File: src/rtl/nn_pkg.sv
// Shared types and constants for the layer scheduler: FSM state encoding,
// per-layer weight geometry and the unit strobe helper.
package nn_pkg;

  typedef enum logic [2:0] {
    ST_IDLE,
    ST_FETCH,
    ST_DRAIN,
    ST_SUM,
    ST_WAIT_DONE,
    ST_NEXT,
    ST_FIN
  } state_t;

  localparam int WEIGHTS_PER_LAYER = 16;
  localparam int NUM_UNITS         = 4;
  localparam int WEIGHT_W          = 8;

  // One-hot write strobe for the unit addressed by u.
  function automatic logic [NUM_UNITS-1:0] unit_onehot(input logic [1:0] u);
    unit_onehot    = '0;
    unit_onehot[u] = 1'b1;
  endfunction

endpackage

File: src/rtl/rd_pipe.sv
// Shift register that tracks each outstanding weight read (valid, unit, slot)
// for exactly DEPTH cycles so it lines up with the RAM read data.
module rd_pipe #(
  parameter int DEPTH = 1
) (
  input  logic       clk,
  input  logic       reset,
  input  logic       in_valid,
  input  logic [1:0] in_u,
  input  logic [1:0] in_i,
  output logic       out_valid,
  output logic [1:0] out_u,
  output logic [1:0] out_i
);

  logic [DEPTH-1:0]      valid_q;
  logic [DEPTH-1:0][1:0] u_q;
  logic [DEPTH-1:0][1:0] i_q;

  always_ff @(posedge clk or negedge reset) begin
    if (!reset) begin
      valid_q <= '0;
      u_q     <= '0;
      i_q     <= '0;
    end else begin
      valid_q[0] <= in_valid;
      u_q[0]     <= in_u;
      i_q[0]     <= in_i;
      for (int s = 1; s < DEPTH; s++) begin
        valid_q[s] <= valid_q[s-1];
        u_q[s]     <= u_q[s-1];
        i_q[s]     <= i_q[s-1];
      end
    end
  end

  assign out_valid = valid_q[DEPTH-1];
  assign out_u     = u_q[DEPTH-1];
  assign out_i     = i_q[DEPTH-1];

endmodule

File: src/rtl/layer_scheduler.sv
// Forward-pass sequencer: streams 16 weights per layer to the four units,
// triggers accumulation, waits for completion and latches the layer outputs.
// Optional busy-cycle counter port enabled by LAYER_SCHED_PERF_EN.
module layer_scheduler
  import nn_pkg::*;
#(
  parameter int NUM_LAYERS = 3,
  parameter int ADDR_W     = 10,
  parameter int BASE_ADDR  = 0,
  parameter int RAM_LAT    = 1
) (
  input  logic                 clk,
  input  logic                 reset,
  input  logic                 start,
  output logic [ADDR_W-1:0]    ram_addr,
  input  logic [WEIGHT_W-1:0]  ram_data,
  output logic [WEIGHT_W-1:0]  weight_out,
  output logic [NUM_UNITS-1:0] weight_we,
  output logic [1:0]           weight_idx,
  output logic                 sum_trigger,
  input  logic [NUM_UNITS-1:0] unit_done,
  output logic                 layer_sel,
  output logic [1:0]           layer,
  output logic                 bank_latch,
  output logic                 busy,
  output logic                 done
`ifdef LAYER_SCHED_PERF_EN
  ,
  output logic [15:0]          cycle_count
`endif
);

  localparam logic [ADDR_W-1:0] BASE       = ADDR_W'(BASE_ADDR);
  localparam logic [3:0]        LAST_K     = 4'(WEIGHTS_PER_LAYER - 1);
  localparam logic [1:0]        LAST_DRAIN = 2'(RAM_LAT - 1);
  localparam logic [1:0]        LAST_LAYER = 2'(NUM_LAYERS - 1);

  state_t                state_reg, state_next;
  logic [3:0]            k_reg, k_next;
  logic [1:0]            drain_reg, drain_next;
  logic [1:0]            layer_reg, layer_next;
  logic                  wait_first_reg, wait_first_next;

  logic [WEIGHT_W-1:0]   weight_out_reg;
  logic [NUM_UNITS-1:0]  weight_we_reg;
  logic [1:0]            weight_idx_reg;

  logic                  pipe_valid;
  logic [1:0]            pipe_u;
  logic [1:0]            pipe_i;

  // Issue counter k doubles as {unit, slot}, so the address is a plain concat.
  assign ram_addr = BASE + ADDR_W'({layer_reg, k_reg});

  rd_pipe #(
    .DEPTH (RAM_LAT)
  ) u_rd_pipe (
    .clk       (clk),
    .reset     (reset),
    .in_valid  (state_reg == ST_FETCH),
    .in_u      (k_reg[3:2]),
    .in_i      (k_reg[1:0]),
    .out_valid (pipe_valid),
    .out_u     (pipe_u),
    .out_i     (pipe_i)
  );

  always_ff @(posedge clk or negedge reset) begin
    if (!reset) begin
      state_reg      <= ST_IDLE;
      k_reg          <= '0;
      drain_reg      <= '0;
      layer_reg      <= '0;
      wait_first_reg <= 1'b0;
    end else begin
      state_reg      <= state_next;
      k_reg          <= k_next;
      drain_reg      <= drain_next;
      layer_reg      <= layer_next;
      wait_first_reg <= wait_first_next;
    end
  end

  always_comb begin
    state_next      = state_reg;
    k_next          = k_reg;
    drain_next      = drain_reg;
    layer_next      = layer_reg;
    wait_first_next = wait_first_reg;
    case (state_reg)
      ST_IDLE: begin
        if (start) begin
          layer_next = '0;
          k_next     = '0;
          state_next = ST_FETCH;
        end
      end
      ST_FETCH: begin
        k_next = k_reg + 4'd1;
        if (k_reg == LAST_K) begin
          drain_next = '0;
          state_next = ST_DRAIN;
        end
      end
      ST_DRAIN: begin
        if (drain_reg == LAST_DRAIN) state_next = ST_SUM;
        else                         drain_next = drain_reg + 2'd1;
      end
      ST_SUM: begin
        wait_first_next = 1'b1;
        state_next      = ST_WAIT_DONE;
      end
      ST_WAIT_DONE: begin
        // Units clear their flags on sum_trigger one cycle late; skip that cycle.
        wait_first_next = 1'b0;
        if (!wait_first_reg && (&unit_done)) state_next = ST_NEXT;
      end
      ST_NEXT: begin
        if (layer_reg == LAST_LAYER) begin
          state_next = ST_FIN;
        end else begin
          layer_next = layer_reg + 2'd1;
          k_next     = '0;
          state_next = ST_FETCH;
        end
      end
      ST_FIN:  state_next = ST_IDLE;
      default: state_next = ST_IDLE;
    endcase
  end

  always_ff @(posedge clk or negedge reset) begin
    if (!reset) begin
      weight_out_reg <= '0;
      weight_we_reg  <= '0;
      weight_idx_reg <= '0;
    end else if (pipe_valid) begin
      weight_out_reg <= ram_data;
      weight_we_reg  <= unit_onehot(pipe_u);
      weight_idx_reg <= pipe_i;
    end else begin
      weight_we_reg  <= '0;
    end
  end

  assign weight_out  = weight_out_reg;
  assign weight_we   = weight_we_reg;
  assign weight_idx  = weight_idx_reg;
  assign sum_trigger = (state_reg == ST_SUM);
  assign bank_latch  = (state_reg == ST_NEXT);
  assign done        = (state_reg == ST_FIN);
  assign busy        = (state_reg != ST_IDLE);
  assign layer       = layer_reg;
  assign layer_sel   = (layer_reg != 2'd0);

`ifdef LAYER_SCHED_PERF_EN
  logic [15:0] cycle_count_reg;

  // Counts FETCH through NEXT; FIN is excluded so the value is final when done pulses.
  always_ff @(posedge clk or negedge reset) begin
    if (!reset) begin
      cycle_count_reg <= '0;
    end else if (state_reg == ST_IDLE) begin
      if (start) cycle_count_reg <= '0;
    end else if (state_reg != ST_FIN && cycle_count_reg != 16'hFFFF) begin
      cycle_count_reg <= cycle_count_reg + 16'd1;
    end
  end

  assign cycle_count = cycle_count_reg;
`endif

endmodule

File: config.mk
export PLATFORM = ihp-sg13g2
export DESIGN_NAME = layer_scheduler
export DESIGN_NICKNAME = d
export VERILOG_FILES = /design/src/rtl/nn_pkg.sv /design/src/rtl/rd_pipe.sv /design/src/rtl/layer_scheduler.sv
export SDC_FILE = /design/constraint.sdc
export NUM_CORES = 1
export LEC_CHECK = 0
export BUFFER_PORTS_ARGS = -buffer_cell sg13g2_buf_2
export CORE_MARGIN = 20
export CORE_UTILIZATION = 30
export CTS_CLUSTER_DIAMETER = 80
export DETAILED_ROUTE_END_ITERATION = 10
export PLACE_DENSITY = 0.56
export SYNTH_ARGS = -nofsm -noshare
export SYNTH_HDL_FRONTEND = slang
export SYNTH_SLANG_ARGS = --single-unit
File: constraint.sdc
create_clock -name clk -period 1.11 [get_ports clk]
set_input_delay 0.0555 -clock clk [delete_from_list [all_inputs] [get_ports clk]]
set_output_delay 0.0555 -clock clk [all_outputs]
set_load 0.02 [all_outputs]
; Yosys cells after proc, flatten, opt, wreduce, memory -nomap -nowiden
; Index checks and enable logic that the tools add are counted.
[word_totals]
reg_bits = 31
inputBits = 15
out_inout_bits = 31
elab_cells = 65
[op_classes]
addsub = 3
order_cmp = 2
n_eq_ne = 14
mux = 19
n_reduce_logical = 16
[op_table]
columns = op, count
row1 = 3-bit case mux with 6 select lines, 1
row2 = 3-bit 2-to-1 mux, 5
row3 = 4-bit 2-to-1 mux, 3
row4 = 2-bit != test (second input constant), 6
row5 = 4-bit case mux with 3 select lines, 1
row6 = 3-bit equality test (second input constant), 3
row7 = 3-bit AND reduction, 3
row8 = 2-bit 2-to-1 mux, 4
row9 = 2-bit case mux with 2 select lines, 2
row10 = 4-bit AND reduction, 2
row11 = 2-bit nonzero test, 4
row12 = 3-bit by 2-bit equality test with 1-bit output (second input constant), 2
row13 = 3-bit nonzero test, 2
row14 = 2-bit by 1-bit adder with 2-bit output (second input constant), 2
row15 = 4-bit by 1-bit adder with 4-bit output (second input constant), 1
row16 = 4-bit equality test (second input constant), 1
row17 = 3-bit by 1-bit equality test with 1-bit output (second input constant), 1
row18 = 3-bit logical NOT, 1
row19 = 2-bit by 3-bit less-than comparator with 1-bit output (second input constant), 1
row20 = 1-bit demux with 2-bit select, 1
row21 = 2-bit equality test (second input constant), 1
row22 = 2-bit by 1-bit greater-or-equal comparator with 1-bit output (second input constant), 1
row23 = 1-bit logical AND, 2
row24 = 2-bit logical NOT, 1
row25 = 3 further kinds, 3

; Logic depth before layout (Yosys ltp)
; Gate-level depths: netlist of the first run.
[logic_depth]
ltp_word = 5
ltp_mapped = 5
mapped_depth_nobuf = 4

; Cells and area by module
; Synthesis of the first run repeated with hierarchy kept, for this count alone.
[hier_totals]
cells_unflattened = 139
hier_area_um2 = 2574.5
[by_module_without_submodules]
columns = module, n_inst, cells_each, area_each_um2, seq_area_each_um2
row1 = layer_scheduler, 1, 134, 2329.6, 1273.7
row2 = rd_pipe, 1, 5, 244.9, 244.9

; Least setup slack after synthesis of the first run
; No wires, ideal clock.
[synth_path]
path_type = register to register
from = reg state_reg[1]
to = reg layer_reg[1] (netlist: layer[1])
setup_ns = 0.121
arrival_ns = 0.745
t_required_ns = 0.989
setup_slack_ns = 0.244
path_stages_with_launch = 6
n_path_buf = 1
period_less_slack_ns = 0.866
path_cell_list = dfrbpq_1 > buf_8 > nand2b_2 > nor2_1 > and3_1 > nor3_1
[synth_via]
elab_chain_cells = 3
elab_cells_between_ends = 7
cone_classes = 3 x eq/ne / 1 x mux / 3 x reduce/logical
[synth_rtl]
columns = item, line
row1 = start: declaration, layer_scheduler.sv:38  ; state_t state_reg, state_next;
row2 = start signal: assignment, layer_scheduler.sv:76  ; state_reg <= state_next;
row3 = 3-bit equality test *, n/a
row4 = via bank_latch, layer_scheduler.sv:24  ; output logic bank_latch,
row5 = 2-bit != test (no line) / 2-bit nonzero test (equally long branches), n/a
row6 = 3-bit AND reduction (no line), n/a
row7 = end signal: assignment, layer_scheduler.sv:79  ; layer_reg <= layer_next;
row8 = end: declaration, layer_scheduler.sv:41  ; logic [1:0] layer_reg, layer_next;
; The timed path passes the listed nets; every way through them passes the cells marked *.
; A chain may end at the register's enable or synchronous reset.

; Final worst setup path of the first run
[layout_path]
from = reg state_reg[1]
to = out done
[layout_via]
elab_chain_cells = 1
[layout_rtl]
columns = item, line
row1 = 3-bit equality test, layer_scheduler.sv:151  ; assign done = (state_reg == ST_FIN);
row2 = end: declaration, layer_scheduler.sv:26  ; output logic done
; Every way passes these cells.

==> results of run 1 <==
-- cells by family (layout without fill, tap and decap cells) --
kind of cell / count (synthesis) / after routing / synth area share
compound gates: 26 / 26 / 0.100
xor+xnor: 1 / 1 / 0.00582
buf+inv: 22 / 75 / 0.0647
flops: 31 / 31 / 0.609
mux: 10 / 10 / 0.0727
other cells: 1 / 4 / 0.00291
simple gates: 38 / 38 / 0.145
-- worst max-delay path by stage --
stage,endpoint,slack [ps]
final,done,130
after global routing,done,50
after floorplan,layer[1]$_DFFE_PN0P_,240
after CTS,sum_trigger,80
after global placement,k_reg[2]$_DFFE_PN0P_,200
after detailed placement,state_reg[1]$_DFFE_PN0P_,200
-- metrics by stage --
stage	setup slack (ps)	instances
2_1_floorplan	244	132
3_3_place_gp	195	175
3_5_place_dp	197	175
4_1_cts	75.4	185
5_1_grt	49.6	185
6_report	129	185
-- synthesized netlist by cell type (all sizes together) --
cell type / n / share of area
nand4: 3 / 0.013
nor2b: 4 / 0.015
o21ai: 13 / 0.047
and3: 3 / 0.015
dfrbpq: 31 / 0.61
tielo: 1 / 0.0029
a21o: 2 / 0.010
nor2: 4 / 0.013
nand3: 2 / 0.0073
buf: 10 / 0.039
a22oi: 4 / 0.017
a21oi: 7 / 0.025
inv: 12 / 0.026
and2: 2 / 0.0073
or3: 1 / 0.0051
nand2b: 4 / 0.017
nand2: 5 / 0.015
xnor2: 1 / 0.0058
nand3b: 1 / 0.0051
mux2: 10 / 0.073
nor3: 6 / 0.022
or2: 3 / 0.011
-- area by class of cell --
type                            instances  area (um2)
Tie cell                                4        29.0
Multi-Input combinational cell         75         811
Fill cell                             498        4860
Sequential cell                        31        1520
Clock buffer                            9         131
Inverter                               12        65.3
Timing Repair Buffer                   53         463
Clock inverter                          1        5.44
-- worst reg2reg max path: stages, from the launching register on --
cell and delay, ps:
dfrbpq_1 250, nand4_1 230, o21ai_1 190, a22oi_1 90, inv_1 40
-- where the power goes --
part           total (W)  switching, W  internal [W]
Clock           0.000549      0.000251      0.000298
Combinational   0.000887      0.000494      0.000393
Sequential       0.00210      0.000149       0.00196
Total            0.00354      0.000894       0.00265
-- layer usage --
metal | wire length, um | GRT usage | vias to the layer above | share of wire
Metal5 | 0 | 0 | - | 0
Metal4 | 62 | 0 | 0 | 0.012
Metal3 | 2400 | 0.0711 | 12 | 0.48
Metal2 | 2550 | 0.101 | 503 | 0.51
Metal1 | - | - | 570 | -
-- repair_timing --
action	CTS	global route
gates resized for setup	0	2
endpoints found under the hold margin	0	0
setup endpoints to repair	0	1
==> out/qor.csv, run 1 <==
stage;metric;value;unit
floorplan;tapCellCount;0;
placement;globalplace.congestion;0.538;
synth;avgSynthCellArea;19.3;um2
worst_setup_path;criticalPathCategory;reg2out;
timing;drv_fanout;0;
floorplan;core-area;7890;um2
route;drtPass1Iterations;4;
timing;clock_skew;2.83;ps
synth;synthDistinctLibCells;26;
timing;timing.setup.tns;0;ps
worst_setup_path;startpoint_type;register;
run_status;status;completed;
floorplan;initial_utilization;0.316;
clock_tree;clk_latency;220;ps
hold_path;hold_depth;2;
timing;rsz0062_at_grt;no;
floorplan;rows;23;
clock_tree;h-tree-depth;3;
floorplan;dieArea;17200;um2
global_route;grt_usage;0.0422;
layout;post-route-cell-area;3020;um2
hold_path;hold-path-endpoint;weight_out[7]$_DFFE_PN0P_;
power;irDropWorstVdd;4.10;mV
timing;setup_viol;0;
power;design_power_total;0.00354;W
hold_path;hold_path.class;in2reg;
floorplan;fp.dieH;131;um
layout;mostFrequentLayoutCell;buf_2;
route;drtIter0Drc;36;
timing;hold_slack;28.7;ps
power;power.leakage;320;nW
synth;yosysSeqAreaShare;0.609;
timing;tightest_slew;235;ps
route;routed_via_density;5.86;
clock_tree;clock-root-buffer;buf_4;
worst_setup_path;cp_max_fo;8;
global_route;grt_overflow;0;
placement;placed_area;2880;um2
worst_setup_path;r2r-end;state_reg[1]$_DFFE_PN0P_;
timing;relSlewSlack;0.906;
synth;synth_cells;129;
worst_setup_path;startpoint;state_reg[1]$_DFFE_PN0P_;
timing;slew_violations;0;
route;vias;1085;
synth;ys_ff_latch;31;
worst_setup_path;critPathArrivalTime;930;ps
layout;mostFrequentLayoutCells;buf_2, dfrbpq_1, inv_1, o21ai_1;
clock_tree;cts_made_buffers;9;
route;routed_wl;5010;um
route;routedWlPerCell;27.1;um
synth;yosysWarnings;1;
worst_setup_path;crit_buf_inv;2;
flow_run;max-cap-violations;0;
worst_setup_path;crit_chain;buf_1 -> nor2b_1 -> and2_1 -> buf_2;
global_route;grt_max_degree;9;
clock_tree;cts_buffer_depth;2;
worst_setup_path;path_delay_family;flip-flops;
floorplan;ios;46;
hold_path;worstHoldStart;ram_data[7];
placement;port_buffers;41;
floorplan;die_w;131;um
clock_tree;ctsHoldBuffers;0;
timing;max_freq;1.02;GHz
clock_tree;cts.sinks;31;
worst_setup_path;worstRegToRegCells;4;
layout;largest_reg_flops;8;
placement;dpl.hpwl;4000;um
worst_setup_path;timing.rr.start;k_reg[1]$_DFFE_PN0P_;
timing;finalCritPeriodShare;0.884;
route;drc;0;
clock_tree;clkSlewWorstSetupHoldPaths;40;ps
clock_tree;postCtsSetupBuffers;0;
global_route;grt_pass1_vias;1133;
global_route;antenna_found_initial;0;
global_route;grt_pass1_wl;7610;um
layout;nNetsFinal;201;
synth;syn-cell-area;2490;um2
worst_setup_path;cpPeakStageDelay;260;ps
worst_setup_path;worstSetupPathDepth;4;
worst_setup_path;worstPathRequired;1050;ps
timing;finalHoldViolations;0;
worst_setup_path;reg2reg_slack;180;ps
power;pwr_density_cell;1170;nW/um2
layout;diodes;0;
worst_setup_path;setup.worst_path.end_class;primary output;
layout;areaGrowthSynthToFinish;21.2;%
layout;layout-drive-gt1-share;0.297;
worst_setup_path;critPathSlowestCell;dfrbpq_1;
timing;min_period;981;ps
clock_tree;tritoncts;done;
route;ant_nets;0;
layout;fin_util;0.383;
No activity file was read; power rests on OpenSTA's default activity.
==> run 2: changes to the inputs <==
--- a/config.mk
+++ b/config.mk
@@ -8,9 +8,8 @@
 export BUFFER_PORTS_ARGS = -buffer_cell sg13g2_buf_2
 export CORE_MARGIN = 20
 export CORE_UTILIZATION = 30
-export CTS_CLUSTER_DIAMETER = 80
 export DETAILED_ROUTE_END_ITERATION = 10
-export PLACE_DENSITY = 0.56
+export PLACE_DENSITY = 0.57
 export SYNTH_ARGS = -nofsm -noshare
 export SYNTH_HDL_FRONTEND = slang
 export SYNTH_SLANG_ARGS = --single-unit
==> constraint.sdc (replaced) <==
create_clock -name clk -period 0.8 [get_ports clk]
set_input_delay 0.04 -clock clk [delete_from_list [all_inputs] [get_ports clk]]
set_output_delay 0.04 -clock clk [all_outputs]
set_load 0.02 [all_outputs]
==> out/qor.csv, run 2 (same netlist as run 1, synthesis figures left out) <==
stage;metric;value;unit;change
clock_tree;cts.sinks;31;;unchanged
power;p_comb_frac;0.294;;+0.043
clock_tree;tritoncts;done;;
floorplan;core-area;7890;um2;unchanged
placement;port_buffers;41;;unchanged
route;drc;0;;unchanged
timing;hold_slack;14.5;ps;-14.2 ps
layout;diodes;0;;unchanged
timing;rsz0062_at_grt;yes;;
route;ant_nets;0;;unchanged
power;pwr_density_cell;1490;nW/um2;+27%
timing;max_freq;1.17;GHz;
timing;tightest_slew;227;ps;-7.38 ps
route;routed_wl;5400;um;+7.6%
route;drtPass1Iterations;4;;unchanged
global_route;grt_max_degree;9;;unchanged
power;clkPwrFrac;0.158;;+0.003
worst_setup_path;worstPathRequired;890;ps;-160 ps
placement;dp.cells;194;;+11%
timing;slew_violations;0;;unchanged
floorplan;initial_utilization;0.316;;unchanged
timing;relSlewSlack;0.909;;+0.00294
floorplan;rows;23;;unchanged
route;vias;1194;;+10%
worst_setup_path;cp_max_fo;6;;-2
power;seq_power_share;0.548;;-0.046
power;swShare;0.253;;+0.000471
clock_tree;clock-root-buffer;buf_4;;
layout;mostFrequentLayoutCells;buf_2, buf_1, dfrbpq_1;;
layout;largest_reg_flops;8;;unchanged
power;p_sw;0.00135;W;+51%
worst_setup_path;critPathArrivalTime;940;ps;about the same
worst_setup_path;crit_buf_inv;2;;unchanged
timing;finalCritPeriodShare;1.06;;
hold_path;hold_path.class;in2reg;;
run_status;status;finished with violations;;
layout;layout-drive-gt1-share;0.386;;+0.0884
worst_setup_path;crit_chain;buf_8 -> buf_1 -> nand4_1 -> nor3_1 -> o21ai_1 -> o21ai_1;;
power;power.leakage;295;nW;-7.8%
floorplan;fp.dieH;131;um;unchanged
placement;placed_area;3050;um2;+5.7%
clock_tree;cts_buffer_depth;2;;unchanged
clock_tree;h-tree-depth;3;;unchanged
worst_setup_path;cpPeakStageDelay;210;ps;-50 ps
layout;stdcell_count;223;;+21%
worst_setup_path;setup.worst_path.end_class;register;;
worst_setup_path;timing.rr.start;state_reg[2]$_DFFE_PN0P_;;
layout;post-route-cell-area;3590;um2;+19%
clock_tree;clk_latency;220;ps;about the same
worst_setup_path;startpoint;state_reg[2]$_DFFE_PN0P_;;
global_route;grt_pass1_wl;7860;um;+3.2%
worst_setup_path;critPathSlowestCell;dfrbpq_2;;
global_route;antenna_found_initial;0;;unchanged
layout;mostFrequentLayoutCell;buf_2;;
floorplan;ios;46;;unchanged
worst_setup_path;path_delay_family;simple AND/OR/NAND/NOR gates;;
power;p_int;0.00398;W;+50%
placement;globalplace.congestion;0.543;;+0.93%
timing;min_period;852;ps;
timing;setup_viol;13;;+13
floorplan;tapCellCount;0;;unchanged
worst_setup_path;criticalPathCategory;reg2reg;;
timing;finalHoldViolations;0;;unchanged
layout;nNetsFinal;235;;+17%
timing;drv_fanout;0;;unchanged
worst_setup_path;cpMostUsedCell;o21ai_1;;
timing;worst_slack;-51.9;ps;-181 ps
route;routedWlPerCell;24.2;um;-11%
global_route;grt_usage;0.0425;;+0.000292
clock_tree;cts_made_buffers;9;;unchanged
layout;areaGrowthSynthToFinish;43.8;%;
route;routed_via_density;5.35;;-8.7%
timing;clock_skew;6.99;ps;+4.16 ps
floorplan;dieArea;17200;um2;unchanged
hold_path;worstHoldStart;ram_data[7];;
floorplan;die_w;131;um;unchanged
clock_tree;clkSlewWorstSetupHoldPaths;40;ps;about the same
power;irDropWorstVdd;13.8;mV;+240%
global_route;grt_pass1_vias;1178;;+4.0%
global_route;grt_overflow;0;;unchanged
route;drtIter0Drc;36;;unchanged
power;design_power_total;0.00533;W;+50%
worst_setup_path;startpoint_type;register;;
run_status;violations;setup timing;;
flow_run;max-cap-violations;0;;unchanged
placement;dpl.hpwl;4000;um;about the same
run 2: path summary, 6_finish.rpt:
check                                                    end  slack [ps]  cells past startpoint
worst max-delay path                state_reg[0]$_DFFE_PN0P_         -50                      6
worst min-delay path               weight_out[7]$_DFFE_PN0P_          10                      2
worst max register to register      state_reg[0]$_DFFE_PN0P_         -50                      6
worst min register to register  u_rd_pipe.out_i[0]$_DFF_PN0_         230                      0
max in group asynchronous          weight_idx[1]$_DFFE_PN0P_         440                      2
min in group asynchronous       u_rd_pipe.out_i[0]$_DFF_PN0_          60                      1
run 2: power by group through the flow:
stage / Clock (W) / Sequential, W / Combinational (W)
finish: 0.000842 / 0.00292 / 0.00157
global route: 0.000931 / 0.00296 / 0.00169
CTS: 0.000870 / 0.00292 / 0.00145
detailed placement: 0 / 0.00293 / 0.00137
global placement: 0 / 0.00291 / 0.00136
floorplan: 0 / 0.00311 / 0.000567
run 2: layout make-up:
cell class	count	area [um2]
fillers	473	4300
flip-flops and latches	31	1530
repair buffers	87	914
multi-input cells	75	867
clock buffers	13	160
inverters	12	79.8
tie cells	4	29.0
clock inverters	1	5.44
run 2: stage by stage:
step / setup slack [ps] / utilization / TNS (ps)
finish: -51.9 / 0.455 / -340
global route: -130 / 0.455 / -1100
CTS: -62.9 / 0.428 / -276
detailed placement: -24.3 / 0.386 / -37.8
global placement: -9.87 / 0.386 / -9.87
floorplan: 3.62 / - / 0
run 2: timing repair:
action                     4_1_cts  5_1_grt
pin swaps                        9        9
hold endpoints to repair         0        3
hold buffers                     0        3
setup endpoints to repair       13       16
setup buffers                    9        7
gates resized for setup         22       16
run 2: metal layers:
layer,part of all wire,wire [um],global-route usage
Metal2,0.53,2860,0.103
Metal3,0.44,2380,0.0699
Metal4,0.029,156,0.000814
Metal5,0,0,0
